<file path="config.mk">
export PLATFORM = asap7
export DESIGN_NAME = duty_sched_flat
export DESIGN_NICKNAME = d
export VERILOG_FILES = /design/src/rtl/duty_sched_if.sv /design/src/rtl/duty_sched.sv /design/src/flat_wrapper.sv
export SDC_FILE = /design/constraint.sdc
export NUM_CORES = 1
export LEC_CHECK = 0
export BUFFER_PORTS_ARGS = -buffer_cell BUFx2_ASAP7_75t_R
export CORE_MARGIN = 1.5
export CORE_UTILIZATION = 50
export CORNER = TC
export CTS_BUF_LIST = BUFx2_ASAP7_75t_R BUFx4_ASAP7_75t_R BUFx8_ASAP7_75t_R
export DETAILED_ROUTE_END_ITERATION = 8
export PLACE_DENSITY_LB_ADDON = 0.15
export SLEW_MARGIN = 20
export SYNTH_ARGS = -nofsm -noshare
export SYNTH_HDL_FRONTEND = slang
export SYNTH_SLANG_ARGS = --single-unit
</file>
<file path="constraint.sdc">
# times in ps, capacitances in fF
create_clock -name clk -period 360 [get_ports clk]
set_input_delay 72 -clock clk [delete_from_list [all_inputs] [get_ports clk]]
set_output_delay 72 -clock clk [all_outputs]
set_load 1 [all_outputs]
</file>
<file path="src/rtl/duty_sched_if.sv">
// Requester handshake, per-requester job fields and the shared PWM status bundle.
// Fields for requester i sit in slice [i*W +: W] of each packed bus.
interface duty_sched_if #(
    parameter int NREQ = 4,
    parameter int CW   = 8,
    parameter int BW   = 8,
    parameter int IDW  = $clog2(NREQ)
);
    logic [NREQ-1:0]    req_valid;
    logic [NREQ-1:0]    req_ready;
    logic [NREQ*CW-1:0] req_period;
    logic [NREQ*CW-1:0] req_high;
    logic [NREQ*BW-1:0] req_bursts;
    logic               pwm_out;
    logic               busy;
    logic [IDW-1:0]     grant_id;
    logic               done_pulse;
    logic [IDW-1:0]     done_id;

    modport slave (
        input  req_valid, req_period, req_high, req_bursts,
        output req_ready, pwm_out, busy, grant_id, done_pulse, done_id
    );

    modport master (
        output req_valid, req_period, req_high, req_bursts,
        input  req_ready, pwm_out, busy, grant_id, done_pulse, done_id
    );
endinterface

</file>
<file path="src/rtl/duty_sched.sv">
// Round-robin shared PWM scheduler: grant -> (P+1)(B+1) registered PWM cycles -> 1-cycle done strobe.
// Latency: outputs lag the FSM by one register stage; backpressure: req_ready only in IDLE, zero otherwise.
module duty_sched #(
    parameter int NREQ = 4,
    parameter int CW   = 8,
    parameter int BW   = 8,
    parameter int IDW  = $clog2(NREQ)
) (
    input  logic        clk,
    input  logic        reset,
    duty_sched_if.slave bus
);
    typedef enum logic [1:0] {IDLE, RUN, DONE} state_t;

    state_t         state_q, state_d;
    logic [IDW-1:0] ptr_q, ptr_d;
    logic [IDW-1:0] grant_q, grant_d;
    logic [IDW-1:0] done_id_q, done_id_d;
    logic [CW-1:0]  cnt_q, cnt_d, p_q, p_d, h_q, h_d;
    logic [BW-1:0]  bcnt_q, bcnt_d, b_q, b_d;
    logic           pwm_q, pwm_d, busy_q, busy_d, done_q, done_d;

    logic [2*NREQ-1:0] dbl;
    logic [IDW:0]      off, sum;
    logic [IDW-1:0]    win;
    logic              win_vld, hs;
    logic [NREQ-1:0]   ready;
    logic [CW-1:0]     p_sel, h_sel;
    logic [BW-1:0]     b_sel;

    // Rotate valid so the search starts at ptr; lowest set bit is the winner's offset.
    always_comb begin
        dbl     = {bus.req_valid, bus.req_valid} >> ptr_q;
        win_vld = 1'b0;
        off     = '0;
        for (int j = NREQ - 1; j >= 0; j--) begin
            if (dbl[j]) begin
                win_vld = 1'b1;
                off     = (IDW+1)'(j);
            end
        end
        sum = {1'b0, ptr_q} + off;
        if (sum >= (IDW+1)'(NREQ)) begin
            sum = sum - (IDW+1)'(NREQ);
        end
        win = sum[IDW-1:0];
    end

    always_comb begin
        p_sel = '0;
        h_sel = '0;
        b_sel = '0;
        for (int i = 0; i < NREQ; i++) begin
            if (win == IDW'(i)) begin
                p_sel = bus.req_period[i*CW +: CW];
                h_sel = bus.req_high[i*CW +: CW];
                b_sel = bus.req_bursts[i*BW +: BW];
            end
        end
    end

    // Gated by reset so no requester sees a grant while the block is held in reset.
    always_comb begin
        ready = '0;
        hs    = (state_q == IDLE) && reset && win_vld;
        if (hs) begin
            ready[win] = 1'b1;
        end
    end

    always_comb begin
        state_d   = state_q;
        ptr_d     = ptr_q;
        grant_d   = grant_q;
        done_id_d = done_id_q;
        cnt_d     = cnt_q;
        bcnt_d    = bcnt_q;
        p_d       = p_q;
        h_d       = h_q;
        b_d       = b_q;
        pwm_d     = 1'b0;
        busy_d    = (state_q != IDLE);
        done_d    = 1'b0;
        case (state_q)
            IDLE: begin
                if (hs) begin
                    p_d     = p_sel;
                    h_d     = h_sel;
                    b_d     = b_sel;
                    grant_d = win;
                    ptr_d   = (win == IDW'(NREQ - 1)) ? '0 : win + 1'b1;
                    cnt_d   = '0;
                    bcnt_d  = '0;
                    state_d = RUN;
                end
            end
            RUN: begin
                pwm_d = (cnt_q < h_q);
                if (cnt_q == p_q) begin
                    cnt_d  = '0;
                    bcnt_d = bcnt_q + 1'b1;
                    if (bcnt_q == b_q) begin
                        state_d = DONE;
                    end
                end else begin
                    cnt_d = cnt_q + 1'b1;
                end
            end
            DONE: begin
                done_d    = 1'b1;
                done_id_d = grant_q;
                state_d   = IDLE;
            end
            default: state_d = IDLE;
        endcase
    end

    always_ff @(posedge clk or negedge reset) begin
        if (!reset) begin
            state_q   <= IDLE;
            ptr_q     <= '0;
            grant_q   <= '0;
            done_id_q <= '0;
            cnt_q     <= '0;
            bcnt_q    <= '0;
            p_q       <= '0;
            h_q       <= '0;
            b_q       <= '0;
            pwm_q     <= 1'b0;
            busy_q    <= 1'b0;
            done_q    <= 1'b0;
        end else begin
            state_q   <= state_d;
            ptr_q     <= ptr_d;
            grant_q   <= grant_d;
            done_id_q <= done_id_d;
            cnt_q     <= cnt_d;
            bcnt_q    <= bcnt_d;
            p_q       <= p_d;
            h_q       <= h_d;
            b_q       <= b_d;
            pwm_q     <= pwm_d;
            busy_q    <= busy_d;
            done_q    <= done_d;
        end
    end

    assign bus.req_ready  = ready;
    assign bus.pwm_out    = pwm_q;
    assign bus.busy       = busy_q;
    assign bus.grant_id   = grant_q;
    assign bus.done_pulse = done_q;
    assign bus.done_id    = done_id_q;
endmodule

</file>
<file path="src/flat_wrapper.sv">
// flat-port wrapper written by rule: the top's interface ports become plain ports
module duty_sched_flat 
#(
    parameter int NREQ = 4,
    parameter int CW   = 8,
    parameter int BW   = 8,
    parameter int IDW  = $clog2(NREQ)
)
  (clk, reset, bus_req_valid, bus_req_period, bus_req_high, bus_req_bursts, bus_req_ready, bus_pwm_out, bus_busy, bus_grant_id, bus_done_pulse, bus_done_id);
  duty_sched_if #(.NREQ(NREQ), .CW(CW), .BW(BW), .IDW(IDW)) bus_i ();
  input  logic clk;
  input  logic reset;
  input wire logic [$bits(bus_i.req_valid)-1:0] bus_req_valid;
  input wire logic [$bits(bus_i.req_period)-1:0] bus_req_period;
  input wire logic [$bits(bus_i.req_high)-1:0] bus_req_high;
  input wire logic [$bits(bus_i.req_bursts)-1:0] bus_req_bursts;
  output wire logic [$bits(bus_i.req_ready)-1:0] bus_req_ready;
  output wire logic [$bits(bus_i.pwm_out)-1:0] bus_pwm_out;
  output wire logic [$bits(bus_i.busy)-1:0] bus_busy;
  output wire logic [$bits(bus_i.grant_id)-1:0] bus_grant_id;
  output wire logic [$bits(bus_i.done_pulse)-1:0] bus_done_pulse;
  output wire logic [$bits(bus_i.done_id)-1:0] bus_done_id;
  assign bus_i.req_valid = bus_req_valid;
  assign bus_i.req_period = bus_req_period;
  assign bus_i.req_high = bus_req_high;
  assign bus_i.req_bursts = bus_req_bursts;
  assign bus_req_ready = bus_i.req_ready;
  assign bus_pwm_out = bus_i.pwm_out;
  assign bus_busy = bus_i.busy;
  assign bus_grant_id = bus_i.grant_id;
  assign bus_done_pulse = bus_i.done_pulse;
  assign bus_done_id = bus_i.done_id;
  duty_sched #(.NREQ(NREQ), .CW(CW), .BW(BW), .IDW(IDW)) u_core (.clk(clk), .reset(reset), .bus(bus_i));
endmodule
</file>
# Word-level counts from Yosys, hierarchy flattened
# Index checks and enable logic that the tools add are counted.
# Widths: inputs -> output; s select.
[word_totals]
ff_bits = 51
in_bits = 102
output_inout_bits = 11
word_cells = 79
[op_classes]
add_sub_neg = 5
order_cmp = 4
n_eq_ne = 10
shift = 1
muxes = 36
n_reduce_logical = 11
[op_table]
columns = ["op", "n"]
rows = [
  ["$mux 8", 15],
  ["$pmux 8 s2", 2],
  ["$add 8x1->8 const B", 2],
  ["$eq 8x8->1", 2],
  ["$mux 2", 6],
  ["$mux 3", 3],
  ["$lt 8x8->1", 1],
  ["$shr 8x2->4", 1],
  ["$mux 1", 7],
  ["$eq 2x2->1 const B", 3],
  ["$ne 2x1->1 const B", 3],
  ["$reduce_and 3->1", 2],
  ["$eq 2x1->1 const B", 2],
  ["$logic_not 2->1", 2],
  ["$mux 4", 1],
  ["$pmux 2 s2", 1],
  ["$reduce_and 2->1", 2],
  ["$reduce_bool 2->1", 2],
  ["$add 2x3->3", 1],
  ["$ge 3x3->1 const B", 1],
  ["$logic_and 1x1->1", 3],
  ["$lt 2x3->1 const B", 1],
  ["$add 2x1->2 const B", 1],
  ["$demux 1 s2", 1],
  ["2 further kinds", 2],
]

# Longest topological paths before layout
# Gate-level depths: netlist (run 1).
[logic_depth]
depth_word = 13
mapped_depth = 9
depth_no_buf = 6

# Least setup slack after synthesis (run 1)
# OpenSTA, ideal clock, no wires.
[synth_timing]
path_type = "input port to output port"
startpoint = "input bus_req_valid[2]"
endpoint = "output bus_req_ready[2]"
arrival_ps = 272.6
required_time_ps = 288.0
path_slack_ps = 15.4
stages = 7
n_path_buf = 2
cell_sequence = "BUFx3 OR4x1 AND2x2 AND3x1 NAND2x2 BUFx2 INVx1"
[synth_via]
elab_chain_len = 13
elab_cells_between_ends = 20
classes_between = "add/sub (2); order compare (3); shift (1); mux (12); reduce/logical (2)"
[synth_lines]
columns = ["element", "line", "text"]
rows = [
  ["from (decl)", "flat_wrapper.sv:13", "input wire logic [$bits(bus_i.req_valid)-1:0] bus_req_valid;"],
  ["$shr 8x2->4 (*)", "duty_sched.sv:33", "dbl = {bus.req_valid, bus.req_valid} >> ptr_q;"],
  ["$mux 2", "duty_sched.sv:37", "if (dbl[j]) begin"],
  ["$mux 3 (3 in a row)", "duty_sched.sv:37", ""],
  ["$add 2x3->3", "duty_sched.sv:42", "sum = {1'b0, ptr_q} + off;"],
  ["$ge 3x3->1 or $sub 2x1->2 (tied branches)", "duty_sched.sv:43, duty_sched.sv:44", ""],
  ["$mux 2", "duty_sched.sv:43", "if (sum >= (IDW+1)'(NREQ)) begin"],
  ["$lt 2x3->1 (implied by the code) or $ge 2x1->1 (tied branches)", "duty_sched.sv:67", "ready[win] = 1'b1;"],
  ["$logic_and 1x1->1 (implied by the code)", "duty_sched.sv:67", ""],
  ["$mux 1 (implied by the code)", "duty_sched.sv:67", ""],
  ["$demux 1 s2", "duty_sched.sv:67", ""],
  ["$mux 4 (*)", "duty_sched.sv:66", "if (hs) begin"],
  ["to (decl)", "flat_wrapper.sv:17", "output wire logic [$bits(bus_i.req_ready)-1:0] bus_req_ready;"],
]
# Every way passes the cells marked *; elsewhere a longest branch is shown, timed or not.

# Final worst setup path (run 1)
[layout_timing]
startpoint = "register u_core.ptr_q[0]"
endpoint = "output bus_req_ready[2]"
[layout_via]
elab_chain_len = 13
elab_cells_between_ends = 20
classes_between = "add/sub (2); order compare (3); shift (1); mux (12); reduce/logical (2)"
[layout_lines]
columns = ["element", "line", "text"]
rows = [
  ["from (decl)", "duty_sched.sv:16", "logic [IDW-1:0] ptr_q, ptr_d;"],
  ["from (signal assigned)", "duty_sched.sv:134", "ptr_q <= ptr_d;"],
  ["$shr 8x2->4", "duty_sched.sv:33", ""],
  ["$mux 2", "duty_sched.sv:37", ""],
  ["$mux 3 (3 in a row)", "duty_sched.sv:37", ""],
  ["$add 2x3->3", "duty_sched.sv:42", ""],
  ["$ge 3x3->1 or $sub 2x1->2 (tied branches)", "duty_sched.sv:43, duty_sched.sv:44", ""],
  ["$mux 2", "duty_sched.sv:43", ""],
  ["$lt 2x3->1 (implied by the code) or $ge 2x1->1 (tied branches)", "duty_sched.sv:67", ""],
  ["$logic_and 1x1->1 (implied by the code)", "duty_sched.sv:67", ""],
  ["$mux 1 (implied by the code)", "duty_sched.sv:67", ""],
  ["$demux 1 s2", "duty_sched.sv:67", ""],
  ["$mux 4 (*)", "duty_sched.sv:66", ""],
]
# Marked as above.

==> results.py, run 1 <==
metrics = {
    "outcome": {
        "violations": "negative setup slack",
        "status": "finished with violations",
    },
    "worst_setup_path": {
        "criticalPathCategory": "flip-flop to primary output",
        "critical_path_arrival_ps": 306,
        "reg2reg_from": "u_core.ptr_q[0]",
        "startpoint_type": "flip-flop",
        "critical_path_required_ps": 288,
        "cp_max_fo": 7,
        "crit_start": "u_core.ptr_q[0]",
        "setup_crit_end_kind": "primary output",
    },
    "cells_and_area": {
        "final_layout_size_suffix_gt1_share_pct": 44.1,
        "final_net_count": 657,
        "multi_input_comb_area_sq_um": 28.8,
        "sequential_cell_area_in_the_final_layout_sq_um": 19.3,
        "layout-area-overhead-vs-synth_pct": 25.5,
        "num-fill-cells": 607,
        "final_cell_count_no_fill": 630,
        "antenna-diode-count": 0,
    },
    "synth": {
        "synth.cell_area_sq_um": 52.4,
        "synth_seq_area_share_pct": 36.9,
        "synth_cells": 383,
        "yosysUniqueCellTypes": 33,
        "ys_async_sr_fraction_pct": 100,
        "yosys_register_bits": 51,
        "yosys_warnings": 1,
        "avgSynthCellArea_sq_um": 0.137,
        "postSynth.topFlopCell": "DFFASRHQNx1_ASAP7_75t_R",
    },
    "floorplanning": {
        "placeableCoreArea_sq_um": 102,
        "die_h_um": 13.2,
        "placementRows": 37,
        "ioPinCount": 113,
        "die_area_sq_um": 175,
        "die_w_um": 13.2,
        "floorplan.initialDensity_pct": 51.4,
    },
    "routing": {
        "viasPerCell": 7.04,
        "drtIter0Drc": 128,
        "routed_wire_length_per_instance_um": 2.03,
        "ant_nets": 0,
        "vias": 4433,
        "post-route-drc-count": 0,
        "finalWirelength_um": 1280,
        "dr.pass1.iters": 4,
    },
    "global_routing": {
        "grt_remaining_overflow": 0,
        "gr_usage_total_pct": 8.69,
        "global_route_wire_length_before_repair_um": 2010,
        "largest_net_degree_at_the_start_of_global_routing": 34,
        "number_of_global_route_vias_before_repair": 4105,
    },
    "run": {
        "drv_cap": 0,
    },
    "cts": {
        "hold_buffer_count_at_cts": 0,
        "tritoncts": "done",
        "path_clk_slew_ps": 51,
        "cts.htree.levels": 2,
        "cts_buffers": 5,
        "clock_root_buffer": "BUFx2_ASAP7_75t_R",
        "worst_skew_pair.late_latency_ps": 62,
        "cts-root-to-sink-buffers": 2,
        "clock_sinks": 51,
    },
    "sta": {
        "worst_pin_slew_ps": 103,
        "min_period_over_period_pct": 105,
        "final.setup_skew_ps": 6.87,
        "fmaxAchievable_mhz": 2650,
        "timing_hold_violations_final": 0,
        "totalNegativeSetupSlack_ps": -48.2,
        "timing.final.crit_period_ps": 378,
        "grt_setup_unrepaired": "true",
        "slew_headroom_pct": 67.7,
        "fin_ws_ps": -17.7,
        "setup_viol": 4,
        "drv_slew": 0,
        "whs_ps": 28.2,
    },
    "power_and_ir_drop": {
        "power.density_mw_per_mm2": 5740,
        "p_leak_nw": 55.3,
        "report.power.total_w": 0.000378,
        "vdd_ir_drop_max_mv": 3.83,
    },
    "place": {
        "dp.cells": 613,
        "place.port_buffers": 112,
        "finalWeightedCongestion": 0.539,
        "place.detailed.hpwl_um": 1050,
        "place_ws_ps": 16.3,
    },
    "min_path": {
        "holdCritPathClass": "input port to async pin",
    },
}
[through the flow]
stage / util, % / area, sq um
after floorplan: - / 54.6
after global placement: 62.9 / 64.2
after detailed placement: 62.9 / 64.2
after CTS: 64.4 / 65.7
after global routing: 64.5 / 65.8
final: 64.5 / 65.8
[registers in the layout, summed over array words and instances, names as in the netlist]
register / cells
u_core.bus.grant_id: 2
u_core.bus.done_id: 2
u_core.ptr_q: 2
u_core.bus.done_pulse: 1
u_core.h_q: 8
u_core.state_q: 2
u_core.p_q: 8
u_core.bus.pwm_out: 1
u_core.bus.busy: 1
u_core.bcnt_q: 8
u_core.b_q: 8
u_core.cnt_q: 8
[kinds of logic (layout without fill, tap and decap cells)]
logic type                 after synthesis  after routing  synth area share (%)
and+or+nand+nor                        126            126                  22.2
DFF                                     51             51                  36.9
buffers and inverters                   61            184                  8.10
xor gates and xnor gates                20             20                  6.12
AOI/OAI and AO/OA                      123            123                  26.3
adders and majority gates                1              1                 0.250
other                                    1             51                0.0835
[layer usage]
layer / share of wire, % / global-route usage (%) / wire length, um / up-vias
M7: 0 / 0 / 0 / -
M3: 45 / 16.0 / 582 / 340
M6: 0 / 0 / 0 / 0
M4: 12 / 3.68 / 153 / 70
M2: 35 / 18.9 / 452 / 2343
M1: - / - / - / 1680
M5: 7.2 / 4.31 / 92 / 0
[critical path, cell delays in order (launching register included)]
cell and delay (ps):
DFFASRHQNx1_ASAP7_75t_R 92, AO221x1_ASAP7_75t_R 41, AO32x1_ASAP7_75t_R 41, OA21x2_ASAP7_75t_R 28, NAND2x2_ASAP7_75t_R 15, INVx2_ASAP7_75t_R 9
BUFx3_ASAP7_75t_R 17
[worst paths after layout]
kind,slack [ps],cells after the start,endpoint
min,28,2,u_core.bus.done_pulse
max,-18,6,bus_req_ready[2]
min in group clk,32,2,u_core.h_q[6]
min reg2reg,68,2,u_core.bus.done_id[0]
max in group asynchronous,286,2,u_core.p_q[0]
max reg2reg,19,9,u_core.p_q[1]
[report_power, final]
part           internal (W)  switching, W
Sequential         0.000149     0.0000214
Combinational     0.0000749     0.0000537
Clock             0.0000195     0.0000595
Total              0.000243      0.000135
[cells in the final DEF (no fill, tap or decap), types with 18 or more instances in the layout]
cell,n
BUFx2_ASAP7_75t_R,114
DFFASRHQNx1_ASAP7_75t_R,51
TIEHIx1_ASAP7_75t_R,51
AO21x1_ASAP7_75t_R,35
NAND2x1_ASAP7_75t_R,32
BUFx3_ASAP7_75t_R,30
INVx1_ASAP7_75t_R,27
OR3x1_ASAP7_75t_R,27
AND2x2_ASAP7_75t_R,21
XNOR2x2_ASAP7_75t_R,20
AND4x1_ASAP7_75t_R,19
OA21x2_ASAP7_75t_R,18
OA211x2_ASAP7_75t_R,18
[area by class of cell]
type                    count  share of cell area (%)
well taps                  74                    3.28
tie cells                  51                    3.39
clock inverters             3                   0.443
clock buffers               5                   0.554
flip-flops and latches     51                    29.4
inverters                  34                    2.44
repair buffers            142                    16.7
multi-input cells         270                    43.8
[synthesized netlist by cell type, types with 16 or more instances]
cell type | count | area [sq um]
AND2x2_ASAP7_75t_R | 21 | 1.84
AND4x1_ASAP7_75t_R | 19 | 1.94
AO21x1_ASAP7_75t_R | 36 | 3.15
AO221x1_ASAP7_75t_R | 16 | 2.33
AO32x1_ASAP7_75t_R | 17 | 1.98
DFFASRHQNx1_ASAP7_75t_R | 51 | 19.3
INVx1_ASAP7_75t_R | 30 | 1.31
NAND2x1_ASAP7_75t_R | 32 | 2.80
OA211x2_ASAP7_75t_R | 18 | 2.10
OA21x2_ASAP7_75t_R | 18 | 1.84
OR3x1_ASAP7_75t_R | 27 | 2.36
XNOR2x2_ASAP7_75t_R | 20 | 3.21
[repair_timing]
action / 4_1_cts / 5_1_grt
pin swaps: 4 / 3
endpoints found under the hold margin: 0 / 0
endpoints found under the setup margin: 4 / 4
setup buffers: 8 / 1
gates resized for setup: 8 / 1
No activity file was read; power rests on OpenSTA's default activity.
==> run 2, diff against run 1 <==
--- a/config.mk
+++ b/config.mk
@@ -6,8 +6,10 @@
 export NUM_CORES = 1
 export LEC_CHECK = 0
 export BUFFER_PORTS_ARGS = -buffer_cell BUFx2_ASAP7_75t_R
+export CELL_PAD_IN_SITES_DETAIL_PLACEMENT = 1
+export CELL_PAD_IN_SITES_GLOBAL_PLACEMENT = 1
 export CORE_MARGIN = 1.5
-export CORE_UTILIZATION = 50
+export CORE_UTILIZATION = 35
 export CORNER = TC
 export CTS_BUF_LIST = BUFx2_ASAP7_75t_R BUFx4_ASAP7_75t_R BUFx8_ASAP7_75t_R
 export DETAILED_ROUTE_END_ITERATION = 8
==> results.py, run 2 (same netlist as run 1, synthesis figures left out) <==
metrics = {
    "sta": {
        "whs_ps": 39.2,
        "totalNegativeSetupSlack_ps": 0,
        "fmaxAchievable_mhz": 2790,
        "final.setup_skew_ps": 4.37,
        "timing.final.crit_period_ps": 359,
        "setup_viol": 0,
        "min_period_over_period_pct": 99.6,
        "timing_hold_violations_final": 0,
        "worst_pin_slew_ps": 100,
        "grt_setup_unrepaired": "true",
        "drv_slew": 0,
        "slew_headroom_pct": 68.7,
    },
    "place": {
        "detailed_place.area_sq_um": 64.5,
        "place.port_buffers": 112,
        "place.detailed.hpwl_um": 1200,
        "finalWeightedCongestion": 0.541,
    },
    "floorplanning": {
        "die_h_um": 15.2,
        "floorplan.initialDensity_pct": 36.1,
        "die_area_sq_um": 232,
        "placeableCoreArea_sq_um": 145,
        "die_w_um": 15.2,
        "ioPinCount": 113,
        "placementRows": 44,
    },
    "worst_setup_path": {
        "critical_path.most_common_cell": "BUFx3_ASAP7_75t_R",
        "critical_path_arrival_ps": 287,
        "crit_path_cell_trace": "BUFx6f -> AO221x1 -> AO32x1 -> BUFx3 -> AND4x1 -> BUFx3",
        "cpMaxStageDelayCell": "DFFASRHQNx1_ASAP7_75t_R",
        "critical_path_required_ps": 288,
        "startpoint_type": "flip-flop",
        "setup_crit_end_kind": "primary output",
        "cp_max_fo": 9,
        "slowest_delay_ps": 62,
        "criticalPathCategory": "flip-flop to primary output",
    },
    "power_and_ir_drop": {
        "p_leak_nw": 55.7,
        "vdd_ir_drop_max_mv": 2.41,
        "power.density_mw_per_mm2": 5840,
    },
    "routing": {
        "drtIter0Drc": 134,
        "ant_nets": 0,
        "routed_wire_length_per_instance_um": 2.28,
        "vias": 4448,
        "viasPerCell": 6.91,
        "finalWirelength_um": 1470,
        "dr.pass1.iters": 4,
        "post-route-drc-count": 0,
    },
    "cells_and_area": {
        "final_layout_size_suffix_gt1_share_pct": 43.9,
        "layout.cells.most_common": "BUFx2_ASAP7_75t_R",
        "sequential_cell_area_in_the_final_layout_sq_um": 19.3,
        "antenna-diode-count": 0,
        "multi_input_comb_area_sq_um": 28.8,
        "post-route-util_pct": 45.8,
        "layout_common_cells": "BUFx2_ASAP7_75t_R, DFFASRHQNx1_ASAP7_75t_R, TIEHIx1_ASAP7_75t_R, AO21x1_ASAP7_75t_R, NAND2x1_ASAP7_75t_R",
        "layout-area-overhead-vs-synth_pct": 26.7,
        "final_net_count": 657,
        "layout.cell_area.non_filler_sq_um": 66.4,
        "num-fill-cells": 1011,
    },
    "cts": {
        "cts-root-to-sink-buffers": 2,
        "cts.htree.levels": 2,
        "clock_sinks": 51,
        "path_clk_slew_ps": 29,
        "cts_buffers": 5,
        "tritoncts": "done",
        "clock_root_buffer": "BUFx4_ASAP7_75t_R",
        "hold_buffer_count_at_cts": 0,
        "worst_skew_pair.late_latency_ps": 60,
    },
    "global_routing": {
        "grt_remaining_overflow": 0,
        "number_of_global_route_vias_before_repair": 4361,
        "largest_net_degree_at_the_start_of_global_routing": 34,
        "global_route_wire_length_before_repair_um": 2280,
        "gr_usage_total_pct": 7.68,
    },
    "run": {
        "drv_cap": 0,
    },
    "outcome": {
        "status": "completed",
    },
    "min_path": {
        "holdCritPathClass": "input port to flip-flop",
    },
}
==> run 2: path summary, 6_finish.rpt <==
| kind | from | end | slack (ps) | cells past startpoint |
|---|---|---|---|---|
| worst max-delay path | u_core.ptr_q[0] | bus_req_ready[0] | 1 | 6 |
| worst min-delay path | bus_req_high[17] | u_core.h_q[1] | 39 | 2 |
| worst max register to register | u_core.ptr_q[1] | u_core.p_q[2] | 22 | 10 |
| worst min register to register | u_core.b_q[3] | u_core.b_q[3] | 72 | 2 |
| max in group asynchronous | reset | u_core.bcnt_q[1] | 282 | 2 |
| min in group asynchronous | reset | u_core.state_q[1] | 41 | 2 |
==> run 2: timing repair <==
item,4_1_cts,5_1_grt
pin swaps,1,2
resized for setup,5,2
setup buffers,9,2
setup endpoints to repair,4,4
==> run 2: per-stage QoR <==
stage / std cells / power (W) / worst slack (ps)
global route: 644 / 0.000402 / -9.13
finish: 644 / 0.000387 / 1.34
CTS: 642 / 0.000389 / -0.530
floorplan: 433 / 0.000271 / 15.4
detailed placement: 625 / 0.000305 / 19.9
global placement: 625 / 0.000303 / 23.2
==> run 2: layer usage <==
metal	up-vias	GRT usage (%)	routed length, um
M1	1680	-	-
M2	2464	16.7	583
M3	228	14.6	670
M4	76	3.35	126
M5	0	2.91	90
M6	0	0	0
M7	-	0	0
==> run 2: power by group <==
part / internal (W) / total (W) / switching [W]
Combinational: 0.0000755 / 0.000131 / 0.0000554
Clock: 0.0000302 / 0.0000848 / 0.0000546
Sequential: 0.000150 / 0.000172 / 0.0000219
Total: 0.000255 / 0.000387 / 0.000132
==> run 2: worst max-delay path, delay by kind of cell, from the launching register on <==
| family | cells | cell delay (ps) |
|---|---|---|
| buffers and inverters | 3 | 67 |
| DFF | 1 | 62 |
| AOI/OAI and AO/OA | 2 | 60 |
| and+or+nand+nor | 1 | 35 |
==> run 2: layout make-up <==
type | count | share of cell area, %
Clock inverter | 2 | 0.220
Clock buffer | 6 | 0.879
Sequential cell | 51 | 29.1
Tap cell | 88 | 3.87
Inverter | 34 | 2.44
Tie cell | 51 | 3.36
Multi-Input combinational cell | 270 | 43.4
Timing Repair Buffer | 142 | 16.7
